Note: the PDK is modified. The flow below ran on IHP SG13G2 with a modified .lib file, in which the cells' delays, pin capacitances and power were randomly rescaled. The results are therefore not those of the original IHP SG13G2. The other PDK files (.lef, .gds, wire RC) are unchanged.

--- config.mk ---
export PLATFORM = ihp-sg13g2
export DESIGN_NAME = result_unloader
export DESIGN_NICKNAME = d
export VERILOG_FILES = /design/src/rtl/result_unloader.sv
export SDC_FILE = /design/constraint.sdc
export NUM_CORES = 1
export LEC_CHECK = 0
export BUFFER_PORTS_ARGS = -buffer_cell sg13g2_buf_2
export CAP_MARGIN = 5
export CORE_ASPECT_RATIO = 0.9
export CORE_MARGIN = 25
export CORE_UTILIZATION = 45
export DETAILED_ROUTE_END_ITERATION = 10
export GPL_TIMING_DRIVEN = 0
export LIB_FILES = /design/modified/sg13g2_stdcell_typ_1p20V_25C.lib
export PLACE_DENSITY = 0.76
export SETUP_SLACK_MARGIN = 0.2
export SYNTH_ARGS = -nofsm -noshare
export SYNTH_HDL_FRONTEND = slang
export SYNTH_SLANG_ARGS = --single-unit
--- constraint.sdc ---
create_clock -name CLOCK_50 -period 3.3 [get_ports CLOCK_50]
set_clock_uncertainty 0.1 [all_clocks]
set_input_delay 0.66 -clock CLOCK_50 [delete_from_list [all_inputs] [get_ports CLOCK_50]]
set_output_delay 0.66 -clock CLOCK_50 [all_outputs]
set_load 0.005 [all_outputs]
--- src/rtl/result_unloader.sv ---
// Drains the matmul result region from data memory as big-endian words, row-major.
// Define RESULT_UNLOADER_CHECKSUM_EN to append a mod-2^32 sum trailer word.
module result_unloader #(
    parameter int M      = 2,
    parameter int N      = 4,
    parameter int N2     = 2,
    parameter int W      = 32,
    parameter int ADDR_W = 16
) (
    input  logic              CLOCK_50,
    input  logic              reset,
    input  logic              start,
    output logic [ADDR_W-1:0] mem_addr,
    output logic              mem_rd,
    input  logic [7:0]        mem_rdata,
    output logic              out_valid,
    input  logic              out_ready,
    output logic [W-1:0]      out_data,
    output logic [7:0]        out_row,
    output logic [7:0]        out_col,
    output logic              out_last,
    output logic              busy,
    output logic              finished
);

    localparam int BASE = M * N * 4 + N * N2 * 4;

    typedef enum logic [2:0] {
        IDLE,
        RD,
        OUT,
        TRL,
        FIN
    } state_t;

    state_t            state_q, state_d;
    logic              start_q;
    logic              rd_q;
    logic [2:0]        cnt_q;
    logic [7:0]        row_q;
    logic [7:0]        col_q;
    logic [W-1:0]      word_q;
    logic [W-1:0]      sum_q;
    logic              trl_q;
    logic              last_word;
    logic [ADDR_W-1:0] rd_addr;

    assign last_word = (row_q == 8'(M - 1)) && (col_q == 8'(N2 - 1));
    assign rd_addr   = ADDR_W'(BASE + 4 * (int'(row_q) * N2 + int'(col_q))
                               + int'(cnt_q));

    always_comb begin
        state_d   = state_q;
        mem_rd    = 1'b0;
        mem_addr  = '0;
        out_valid = 1'b0;
        out_last  = 1'b0;
        busy      = 1'b0;
        finished  = 1'b0;
        out_data  = word_q;
        out_row   = trl_q ? 8'hFF : row_q;
        out_col   = trl_q ? 8'hFF : col_q;
        unique case (state_q)
            IDLE: begin
                if (start && !start_q)
                    state_d = RD;
            end
            RD: begin
                busy = 1'b1;
                // cnt 4 is the bubble that waits for the last byte to land
                if (cnt_q != 3'd4) begin
                    mem_rd   = 1'b1;
                    mem_addr = rd_addr;
                end else begin
                    state_d = OUT;
                end
            end
            OUT: begin
                busy      = 1'b1;
                out_valid = 1'b1;
`ifdef RESULT_UNLOADER_CHECKSUM_EN
                out_last = trl_q;
                if (out_ready) begin
                    if (trl_q)
                        state_d = FIN;
                    else if (last_word)
                        state_d = TRL;
                    else
                        state_d = RD;
                end
`else
                out_last = last_word;
                if (out_ready)
                    state_d = last_word ? FIN : RD;
`endif
            end
            TRL: begin
                busy    = 1'b1;
                state_d = OUT;
            end
            FIN: begin
                finished = 1'b1;
                state_d  = IDLE;
            end
            default: state_d = IDLE;
        endcase
    end

    always_ff @(posedge CLOCK_50) begin
        if (reset) begin
            state_q <= IDLE;
            start_q <= 1'b0;
            rd_q    <= 1'b0;
            cnt_q   <= '0;
            row_q   <= '0;
            col_q   <= '0;
            word_q  <= '0;
        end else begin
            state_q <= state_d;
            start_q <= start;
            rd_q    <= mem_rd;
            if (rd_q)
                word_q <= {word_q[W-9:0], mem_rdata};
            if (state_q == TRL)
                word_q <= sum_q;
            case (state_q)
                IDLE: begin
                    cnt_q <= '0;
                    row_q <= '0;
                    col_q <= '0;
                end
                RD: cnt_q <= (cnt_q == 3'd4) ? 3'd0 : cnt_q + 3'd1;
                OUT: begin
                    if (out_ready && !trl_q && !last_word) begin
                        if (col_q == 8'(N2 - 1)) begin
                            col_q <= '0;
                            row_q <= row_q + 8'd1;
                        end else begin
                            col_q <= col_q + 8'd1;
                        end
                    end
                end
                default: ;
            endcase
        end
    end

`ifdef RESULT_UNLOADER_CHECKSUM_EN
    always_ff @(posedge CLOCK_50) begin
        if (reset || state_q == IDLE) begin
            sum_q <= '0;
            trl_q <= 1'b0;
        end else if (state_q == OUT && out_ready && !trl_q) begin
            sum_q <= sum_q + word_q;
        end else if (state_q == TRL) begin
            trl_q <= 1'b1;
        end
    end
`else
    assign sum_q = '0;
    assign trl_q = 1'b0;
`endif

endmodule

--- ihp-sg13g2_excerpts/config.mk ---
# Some lines of ihp-sg13g2/config.mk
# A value set with ?= is a default, which the design's own settings replace.
export DONT_USE_CELLS += \
sg13g2_lgcp_1 \
sg13g2_sighold \
sg13g2_slgcp_1 \
sg13g2_dfrbp_2
export MIN_ROUTING_LAYER    ?= Metal2
export MAX_ROUTING_LAYER    ?= Metal5
--- ihp-sg13g2_excerpts/tech.lef ---
# Some lines of ihp-sg13g2/lef/sg13g2_tech.lef
LAYER Metal2
  TYPE ROUTING ;
  DIRECTION VERTICAL ;
  PITCH 0.48 ;
  WIDTH 0.20 ;
END Metal2
LAYER Metal3
  TYPE ROUTING ;
  DIRECTION HORIZONTAL ;
  PITCH 0.42 ;
  WIDTH 0.20 ;
END Metal3
LAYER Metal4
  TYPE ROUTING ;
  DIRECTION VERTICAL ;
  PITCH 0.48 ;
  WIDTH 0.20 ;
END Metal4
LAYER Metal5
  TYPE ROUTING ;
  DIRECTION HORIZONTAL ;
  PITCH 0.42 ;
  WIDTH 0.20 ;
END Metal5
# Some lines of ihp-sg13g2/lef/sg13g2_stdcell.lef
SITE CoreSite
  CLASS CORE ;
  SIZE 0.48 BY 3.78 ;
END CoreSite
--- ihp-sg13g2_excerpts/setRC.tcl ---
# Some lines of ihp-sg13g2/setRC.tcl
# kohm/um and pF/um, for estimates until the routed wires are extracted.
set_layer_rc -layer Metal2 -resistance 2.53519E-03 -capacitance 1.69121E-04
set_layer_rc -layer Metal3 -resistance 1.54329E-03 -capacitance 1.82832E-04
set_layer_rc -layer Metal4 -resistance 6.31424E-04 -capacitance 1.66454E-04
set_layer_rc -layer Metal5 -resistance 6.84051E-04 -capacitance 8.57431E-05
set_wire_rc -signal -resistance 2.07259E-03 -capacitance 1.73072E-04
set_wire_rc -clock -resistance 2.48603E-03 -capacitance 1.44812E-04
--- ihp-sg13g2_excerpts/modified/cells.lib ---
/* modified .lib (not the original values) */
/* Excerpt of the modified library that the flow read. It holds, for a selection of cell families,
   the type with the most instances after synthesis. It also covers part of the worst setup path
   after layout. Some of that path's arcs have their delay table, with only the index points near
   the path's slews and loads. Where several tables fit an arc's edges, the slowest sets its delay;
   tables that set no delay on this path are left out. Further tables are examples, with their first
   few index points only. Everything else is left out. */
/* /design/modified/sg13g2_stdcell_typ_1p20V_25C.lib (modified) */
library (sg13g2_stdcell_typ_1p20V_25C) {
  delay_model : table_lookup;
  capacitive_load_unit (1,pf);
  leakage_power_unit : "1pW";
  time_unit : "1ns";
  voltage_unit : "1V";
  nom_voltage : 1.2;
  power_lut_template (POWER_7x7ds1) {
    variable_1 : input_transition_time;
    variable_2 : total_output_net_capacitance;
  }
  lu_table_template (TIMING_DELAY_7x7ds1) {
    variable_1 : input_net_transition;
    variable_2 : total_output_net_capacitance;
  }
  power_lut_template (passive_POWER_7x1ds1) {
    variable_1 : input_transition_time;
  }
  cell (sg13g2_a21oi_1) {
    area : 9.072;
    cell_leakage_power : 146.531;
    pin (Y) {
      direction : "output";
      function : "!((A1*A2)+B1)";
      timing () {
        related_pin : "A1";
        timing_sense : negative_unate;
        timing_type : combinational;
        cell_rise (TIMING_DELAY_7x7ds1) {
          index_1 ("0.0186, 0.0966");
          index_2 ("0.001, 0.0234, 0.039");
          values ( \
            "0.0581686, 0.221592, 0.333233", \
            "0.0900833, 0.261841, 0.374008" \
          );
        }
      }
      internal_power () {
        related_pin : "B1";
        rise_power (POWER_7x7ds1) {
          index_1 ("0.0186, 0.0966");
          index_2 ("0.001, 0.0234, 0.039");
          values ( \
            "0.00156539, 0.00187772, 0.00184891", \
            "0.0015239, 0.00170401, 0.00173753" \
          );
        }
      }
    }
    pin (A1) {
      direction : "input";
      capacitance : 0.00253169;
    }
    pin (A2) {
      direction : "input";
      capacitance : 0.00256157;
    }
    pin (B1) {
      direction : "input";
      capacitance : 0.00241776;
    }
  }
  cell (sg13g2_and2_1) {
    area : 9.072;
    cell_leakage_power : 129.353;
    pin (X) {
      direction : "output";
      function : "(A*B)";
      timing () {
        related_pin : "A";
        timing_sense : positive_unate;
        timing_type : combinational;
        cell_rise (TIMING_DELAY_7x7ds1) {
          index_1 ("0.0186, 0.0966, 0.174");
          index_2 ("0.001, 0.0234");
          values ( \
            "0.0841978, 0.171554", \
            "0.125079, 0.213671", \
            "0.151906, 0.241548" \
          );
        }
      }
    }
    pin (A) {
      direction : "input";
      capacitance : 0.00261884;
    }
    pin (B) {
      direction : "input";
      capacitance : 0.0026122;
    }
  }
  cell (sg13g2_buf_1) {
    area : 7.2576;
    cell_leakage_power : 146.722;
    pin (X) {
      direction : "output";
      function : "A";
      timing () {
        related_pin : "A";
        timing_sense : positive_unate;
        timing_type : combinational;
        cell_rise (TIMING_DELAY_7x7ds1) {
          index_1 ("0.0186, 0.0966, 0.174, 0.3294");
          index_2 ("0.001, 0.0234");
          values ( \
            "0.0725633, 0.16836", \
            "0.121142, 0.217873", \
            "0.15153, 0.249337", \
            "0.194046, 0.295948" \
          );
        }
      }
    }
    pin (A) {
      direction : "input";
      capacitance : 0.00233129;
    }
  }
  cell (sg13g2_buf_16) {
    area : 45.36;
    pin (X) {
      direction : "output";
      function : "A";
      timing () {
        related_pin : "A";
        timing_sense : positive_unate;
        timing_type : combinational;
        cell_rise (TIMING_DELAY_7x7ds1) {
          index_1 ("0.0186, 0.0966, 0.174");
          index_2 ("0.001, 0.3744, 0.624");
          values ( \
            "0.0817156, 0.189715, 0.254044", \
            "0.136671, 0.246413, 0.310606", \
            "0.172318, 0.285004, 0.348912" \
          );
        }
      }
    }
    pin (A) {
      direction : "input";
      capacitance : 0.0175614;
    }
  }
  cell (sg13g2_dfrbpq_1) {
    area : 48.9888;
    cell_leakage_power : 668.776;
    pin (Q) {
      direction : "output";
      function : "IQ";
    }
    pin (CLK) {
      direction : "input";
      capacitance : 0.00276968;
      internal_power () {
        rise_power (passive_POWER_7x1ds1) {
          index_1 ("0.0186, 0.0966, 0.174");
          values ( \
            "0.00662808, 0.0063963, 0.00641214" \
          );
        }
      }
    }
    pin (D) {
      direction : "input";
      capacitance : 0.00141962;
    }
    pin (RESET_B) {
      direction : "input";
      capacitance : 0.00508666;
    }
    ff (IQ,IQN) {
      clear : "RESET_B'";
      clocked_on : "CLK";
      next_state : "D";
    }
  }
  cell (sg13g2_dfrbpq_2) {
    area : 50.8032;
    pin (Q) {
      direction : "output";
      function : "IQ";
      timing () {
        related_pin : "CLK";
        timing_sense : non_unate;
        timing_type : rising_edge;
        cell_rise (TIMING_DELAY_7x7ds1) {
          index_1 ("0.0186, 0.0966, 0.174");
          index_2 ("0.001, 0.0468");
          values ( \
            "0.249544, 0.356475", \
            "0.305492, 0.41241", \
            "0.343765, 0.450659" \
          );
        }
      }
    }
    pin (CLK) {
      direction : "input";
      capacitance : 0.00277906;
    }
    pin (D) {
      direction : "input";
      capacitance : 0.00142328;
    }
    pin (RESET_B) {
      direction : "input";
      capacitance : 0.00513072;
    }
    ff (IQ,IQN) {
      clear : "RESET_B'";
      clocked_on : "CLK";
      next_state : "D";
    }
  }
  cell (sg13g2_inv_1) {
    area : 5.4432;
    cell_leakage_power : 57.9629;
    pin (Y) {
      direction : "output";
      function : "!(A)";
      timing () {
        related_pin : "A";
        timing_sense : negative_unate;
        timing_type : combinational;
        cell_rise (TIMING_DELAY_7x7ds1) {
          index_1 ("0.0186, 0.0966, 0.174");
          index_2 ("0.001, 0.0234, 0.039");
          values ( \
            "0.0226212, 0.0933866, 0.140951", \
            "0.0438167, 0.140117, 0.189576", \
            "0.0544052, 0.177133, 0.232361" \
          );
        }
      }
    }
    pin (A) {
      direction : "input";
      capacitance : 0.00232263;
    }
  }
  cell (sg13g2_mux2_1) {
    area : 18.144;
    cell_leakage_power : 285.753;
    pin (X) {
      direction : "output";
      function : "(!S*A0)+(S*A1)";
      timing () {
        related_pin : "A0";
        timing_sense : positive_unate;
        timing_type : combinational;
        cell_rise (TIMING_DELAY_7x7ds1) {
          index_1 ("0.0186, 0.0966, 0.174");
          index_2 ("0.001, 0.0234, 0.039");
          values ( \
            "0.103424, 0.195873, 0.253983", \
            "0.149915, 0.242799, 0.301036", \
            "0.181552, 0.275605, 0.334029" \
          );
        }
      }
    }
    pin (A0) {
      direction : "input";
      capacitance : 0.00222444;
    }
    pin (A1) {
      direction : "input";
      capacitance : 0.00230769;
    }
    pin (S) {
      direction : "input";
      capacitance : 0.00404025;
    }
  }
  cell (sg13g2_nand2_1) {
    area : 7.2576;
    cell_leakage_power : 95.8698;
    pin (Y) {
      direction : "output";
      function : "!(A*B)";
      timing () {
        related_pin : "A";
        timing_sense : negative_unate;
        timing_type : combinational;
        cell_rise (TIMING_DELAY_7x7ds1) {
          index_1 ("0.0186, 0.0966, 0.174");
          index_2 ("0.001, 0.0234");
          values ( \
            "0.0336226, 0.128553", \
            "0.0646843, 0.191679", \
            "0.0801854, 0.241696" \
          );
        }
      }
    }
    pin (A) {
      direction : "input";
      capacitance : 0.00294365;
    }
    pin (B) {
      direction : "input";
      capacitance : 0.00303768;
    }
  }
  cell (sg13g2_nor2_1) {
    area : 7.2576;
    cell_leakage_power : 82.0943;
    pin (Y) {
      direction : "output";
      function : "!(A+B)";
      internal_power () {
        related_pin : "B";
        rise_power (POWER_7x7ds1) {
          index_1 ("0.0186, 0.0966");
          index_2 ("0.001, 0.0234");
          values ( \
            "0.00143851, 0.00170757", \
            "0.00138479, 0.00154445" \
          );
        }
      }
    }
    pin (A) {
      direction : "input";
      capacitance : 0.00288865;
    }
    pin (B) {
      direction : "input";
      capacitance : 0.00277311;
    }
  }
  cell (sg13g2_nor2b_2) {
    area : 12.7008;
    pin (Y) {
      direction : "output";
      function : "!(A+!B_N)";
      timing () {
        related_pin : "B_N";
        timing_sense : positive_unate;
        timing_type : combinational;
        cell_rise (TIMING_DELAY_7x7ds1) {
          index_1 ("0.0186, 0.0966, 0.174");
          index_2 ("0.001, 0.0468, 0.078");
          values ( \
            "0.137475, 0.374468, 0.531615", \
            "0.204022, 0.441222, 0.598867", \
            "0.248203, 0.486791, 0.644374" \
          );
        }
      }
    }
    pin (A) {
      direction : "input";
      capacitance : 0.00538807;
    }
    pin (B_N) {
      direction : "input";
      capacitance : 0.00254645;
    }
  }
  cell (sg13g2_o21ai_1) {
    area : 9.072;
    cell_leakage_power : 136.771;
    pin (Y) {
      direction : "output";
      function : "!((A1+A2)*B1)";
      timing () {
        related_pin : "A1";
        timing_sense : negative_unate;
        timing_type : combinational;
        cell_rise (TIMING_DELAY_7x7ds1) {
          index_1 ("0.0186, 0.0966");
          index_2 ("0.001, 0.0234, 0.039");
          values ( \
            "0.0728572, 0.243753, 0.360773", \
            "0.10393, 0.279075, 0.396402" \
          );
        }
      }
    }
    pin (A1) {
      direction : "input";
      capacitance : 0.00310183;
    }
    pin (A2) {
      direction : "input";
      capacitance : 0.00307335;
    }
    pin (B1) {
      direction : "input";
      capacitance : 0.00295286;
    }
  }
  cell (sg13g2_or2_1) {
    area : 9.072;
    cell_leakage_power : 176.938;
    pin (X) {
      direction : "output";
      function : "(A+B)";
      timing () {
        related_pin : "A";
        timing_sense : positive_unate;
        timing_type : combinational;
        cell_rise (TIMING_DELAY_7x7ds1) {
          index_1 ("0.0186, 0.0966, 0.174");
          index_2 ("0.001, 0.0234");
          values ( \
            "0.0935687, 0.203086", \
            "0.15526, 0.265646", \
            "0.195045, 0.306874" \
          );
        }
      }
    }
    pin (A) {
      direction : "input";
      capacitance : 0.00239469;
    }
    pin (B) {
      direction : "input";
      capacitance : 0.00222821;
    }
  }
  cell (sg13g2_tiehi) {
    area : 7.2576;
    cell_leakage_power : 107.422;
    pin (L_HI) {
      direction : "output";
      function : "1";
    }
  }
  cell (sg13g2_xnor2_1) {
    area : 14.5152;
    cell_leakage_power : 183.081;
    pin (Y) {
      direction : "output";
      function : "!(A^B)";
      timing () {
        related_pin : "A";
        timing_sense : positive_unate;
        timing_type : combinational;
        when : "B";
        cell_rise (TIMING_DELAY_7x7ds1) {
          index_1 ("0.0186, 0.0966");
          index_2 ("0.001, 0.0234");
          values ( \
            "0.100636, 0.194446", \
            "0.143396, 0.238565" \
          );
        }
      }
      timing () {
        related_pin : "A";
        timing_sense : non_unate;
        timing_type : combinational;
        cell_rise (TIMING_DELAY_7x7ds1) {
          index_1 ("0.0186, 0.0966");
          index_2 ("0.001, 0.0234, 0.039");
          values ( \
            "0.0750666, 0.257253, 0.381359", \
            "0.113074, 0.301645, 0.426253" \
          );
        }
      }
    }
    pin (A) {
      direction : "input";
      capacitance : 0.00511583;
    }
    pin (B) {
      direction : "input";
      capacitance : 0.00463036;
    }
  }
}
Results with the modified .lib:
# The excerpt's cells in the synthesized netlist

Instances and area:

| library cell     | count | area of all instances (um^2) |
|---|---|---|
| nor2_1           | 71    | 515.3 |
| dfrbpq_1         | 56    | 2,743.4 |
| a21oi_1          | 48    | 435.5 |
| buf_1            | 20    | 145.2 |
| nand2_1          | 19    | 137.9 |
| xnor2_1          | 17    | 246.8 |
| o21ai_1          | 14    | 127.0 |
| inv_1            | 9     | 49.0 |
| and2_1           | 8     | 72.6 |
| mux2_1           | 3     | 54.4 |
| or2_1            | 3     | 27.2 |
| buf_16           | 1     | 45.4 |
| tiehi            | 1     | 7.3 |
| other types (24) | 96    | 1,092.2 |
| total            | 366   | 5,699.0 |

# Slew, load and delay along the final worst setup path

With extracted wires. A load is pins plus wire; the timer also models wire resistance, so a delay can differ from the table's value at that load.

Path type: register to output
Clock arrival at the launching flip-flop: 0.3712 ns

Arcs:

| library cell | timing arc | edge in and out | input wire delay (ns) | input transition (ns) | fanout | load capacitance (pF) | arc delay (ns) | output arrival (ns) |
|---|---|---|---|---|---|---|---|---|
| dfrbpq_2     | CLK to Q   | rise to rise    | 0.0000                | 0.0772                | 2      | 0.0225                | 0.3416         | 0.7129 |
| buf_16       | A to X     | rise to rise    | 0.0002                | 0.0857                | 2      | 0.0248                | 0.1359         | 0.8490 |
| buf_16       | A to X     | rise to rise    | 0.0005                | 0.0338                | 5      | 0.0252                | 0.0994         | 0.9489 |
| xnor2_1      | A to Y     | rise to rise    | 0.0004                | 0.0304                | 2      | 0.0123                | 0.1732         | 1.1224 |
| buf_1        | A to X     | rise to rise    | 0.0002                | 0.1777                | 1      | 0.0031                | 0.1619         | 1.2844 |
| buf_1        | A to X     | rise to rise    | 0.0000                | 0.0428                | 1      | 0.0031                | 0.0967         | 1.3811 |
| buf_1        | A to X     | rise to rise    | 0.0000                | 0.0345                | 1      | 0.0034                | 0.0925         | 1.4737 |
| buf_1        | A to X     | rise to rise    | 0.0000                | 0.0353                | 1      | 0.0051                | 0.1004         | 1.5742 |
| buf_1        | A to X     | rise to rise    | 0.0000                | 0.0446                | 1      | 0.0030                | 0.0973         | 1.6715 |
| buf_1        | A to X     | rise to rise    | 0.0000                | 0.0339                | 1      | 0.0046                | 0.0974         | 1.7689 |
| buf_1        | A to X     | rise to rise    | 0.0000                | 0.0418                | 1      | 0.0063                | 0.1096         | 1.8786 |
| buf_1        | A to X     | rise to rise    | 0.0001                | 0.0514                | 1      | 0.0071                | 0.1193         | 1.9979 |
| buf_1        | A to X     | rise to rise    | 0.0001                | 0.0567                | 1      | 0.0049                | 0.1130         | 2.1110 |
| buf_2        | A to X     | rise to rise    | 0.0000                | 0.0447                | 1      | 0.0098                | 0.1200         | 2.2310 |
| xnor2_1      | A to Y     | rise to rise    | 0.0001                | 0.0468                | 1      | 0.0035                | 0.1266         | 2.3578 |
| nor2b_2      | B_N to Y   | rise to rise    | 0.0000                | 0.1207                | 1      | 0.0050                | 0.2388         | 2.5966 |
| buf_2        | A to X     | rise to rise    | 0.0001                | 0.0871                | 1      | 0.0115                | 0.1536         | 2.7503 |

Arrival: 2.7505 ns
Data required time: 2.5400 ns
Slack: -0.2105 ns

Results with the modified .lib:
==> out/metrics.cfg <==
[critical_path]
worstSetupPathType=register to output pin
cp_max_fo=5
crit_top_cell=buf_1
critical_path_required_ns=2.54
crit_chain=buf_16 > buf_16 > xnor2_1 > buf_1 > buf_1 > buf_1 > buf_1 > buf_1 > buf_1 > buf_1 > buf_1 > buf_1 > buf_2 > xnor2_1 > nor2b_2 > buf_2
worst-path-buf-inv=13
critPathCaptureType=output pin
cp_slowest_cell=dfrbpq_2
crit_arrival_ns=2.75
ff2ff_setup_slack_ns=0.44
path_delay_family=buffers and inverters
start_kind=register
cpPeakStageDelay_ns=0.34

[flow_run]
cap_violations=0

[drt]
highest_layer=Metal4
drc=0
drt-total-wl_um=13300
wl_metal2_um=7040
wl_metal3_um=5930
postRouteAntennaNets=0
wl_per_cell_um=23.6
first_iter_violations=142
route.metal4.wl_um=301
num_vias=2960
drt_first_pass_iters=4
avgViaCountPerCell=5.26

[layout]
fin_nets=577
nFillCells=668
antennaDiodeCount=0
utilization=0.620
drive_above_1_share=0.217
syn2layout_area_growth_pct=31.1

[synthesis]
syn_inst=366
yosys-top-cells-area=dfrbpq_1, nor2_1, a21oi_1, nor2b_1, xnor2_1
yosysWarnings=1
yosysTopAreaCellShare=0.481
dominantRegCellSynth=dfrbpq_1
synth_commonest_cells=nor2_1, dfrbpq_1, a21oi_1
yosys.area.top_type=dfrbpq_1
avgSynthCellArea_um2=15.6
synth_most_common_cell=nor2_1
synth-seq-cells=56
seq_area_frac_synth=0.481
yosysUniqueCellTypes=37
synth_area_um2=5700

[timing]
period_needed_ns=3.51
hold_slack_ns=0.398
drv_fanout=0
tightest_slew_ns=0.351
finalCritPeriodShare=1.06
fmax_mhz=285
hold_viol_final=0
worst_slack_ns=-0.210
maxSlewHeadroom=0.860
final_max_slew_viol_count=0
setup_viol=4
grt_setup_unrepaired=yes

[die]
rows=27
die-area_um2=26400
ioPinCount=81
core_area_um2=12100
taps=0
die_w_um=169
start_util=0.473
dieHeight_um=157

[power]
p_per_area_nw_per_um2=124
p_leak_uw=0.539
ir_drop_mv=2.11

[cts]
numCtsBuffers=9
clock_sinks=56
clockRootBuffer=buf_4
insertion_delay_ns=0.37
clkTransAtPathRegs_ns=0.08
cts_tree=done
postCtsHoldBufs=0
clockBufferDepth=2
htree_levels=3

[global_route]
grt_pass1_vias=2948
grt_pass1_wl_um=20200
grt_max_degree=9
antenna_found_initial=0
grt-ovfl-total=0
grt_use_total=0.0686

[placement]
dp_slack_ns=-0.311
hpwl_um=10300
place.gp.congestion=0.533
port_buffers=76

[run_status]
status=finished, violations left
violations=negative setup slack

[min_path]
min-delay-path-class=register to register

==> cell type report <==
cell class,instances,area (um^2),share of cell area
flip-flops and latches,56,2750,0.369
multi-input cells,274,2660,0.356
repair buffers,130,1170,0.157
tie cells,60,435,0.0583
plain buffers,25,269,0.0359
clock buffers,9,131,0.0175
inverters,9,49.0,0.00655
==> cells in the final DEF (no fill, tap or decap), types with 13 or more instances in the layout <==
cell and instances:
a21oi_1 45, buf_1 64, buf_2 81, buf_4 13, dfrbpq_1 50, nand2_1 18
nor2_1 69, nor2b_1 34, o21ai_1 14, tiehi 56, xnor2_1 17
==> logic make-up (layout without fill, tap and decap cells) <==
family / count (synthesis) / count (layout) / synth area share
simple gates: 172 / 172 / 0.261
compound gates: 71 / 71 / 0.119
flops: 56 / 56 / 0.481
buf+inv: 34 / 173 / 0.0544
xor+xnor: 28 / 28 / 0.0713
mux: 3 / 3 / 0.00955
other cells: 2 / 60 / 0.00255
==> registers in the layout (all words and copies together) (netlist names) <==
register and cells:
out_data 32, col_q 8, row_q 8, cnt_q 3, state_q 3, rd_q 1, start_q 1
==> per-stage QoR <==
step	area (um^2)	setup TNS, ns	std cells	total power [uW]
after floorplan	6120	0	424	636
after detailed placement	6950	-0.413	520	689
final	7470	-0.362	563	925
after global placement	6810	0	500	676
after CTS	7420	-0.230	561	929
after global routing	7470	-1.65	563	975
==> per-layer routing <==
layer | track usage | vias up
Metal1 | - | 1581
Metal2 | 0.172 | 1325
Metal3 | 0.110 | 54
Metal4 | 0 | 0
Metal5 | 0 | -
==> repair_timing <==
action	CTS	global route
endpoints found under the setup margin	11	11
setup buffers	32	2
gates cloned	0	0
gates resized for setup	22	11
pin swaps	8	5
==> final timing paths <==
path              cells after the start           to        start
setup / recovery                     16  mem_addr[4]     col_q[2]
hold / removal                        2  out_data[8]  out_data[0]
setup reg to reg                     10     row_q[3]     col_q[4]
hold reg to reg                       2  out_data[8]  out_data[0]
==> worst register-to-register path, stage delays in order, from the launching register on <==
cell	delay, ns
dfrbpq_1	0.43
or4_1	0.48
nor4_2	0.42
buf_1	0.23
nand2_1	0.09
o21ai_1	0.10
and2_1	0.14
buf_4	0.17
nand4_1	0.21
xor2_1	0.19
nor2_1	0.11
==> power by group <==
group	internal [uW]	switching, uW
clock	99.1	144
sequential	556	8.21
combinational	39.4	78.5
(Power assumes the default switching activity.)
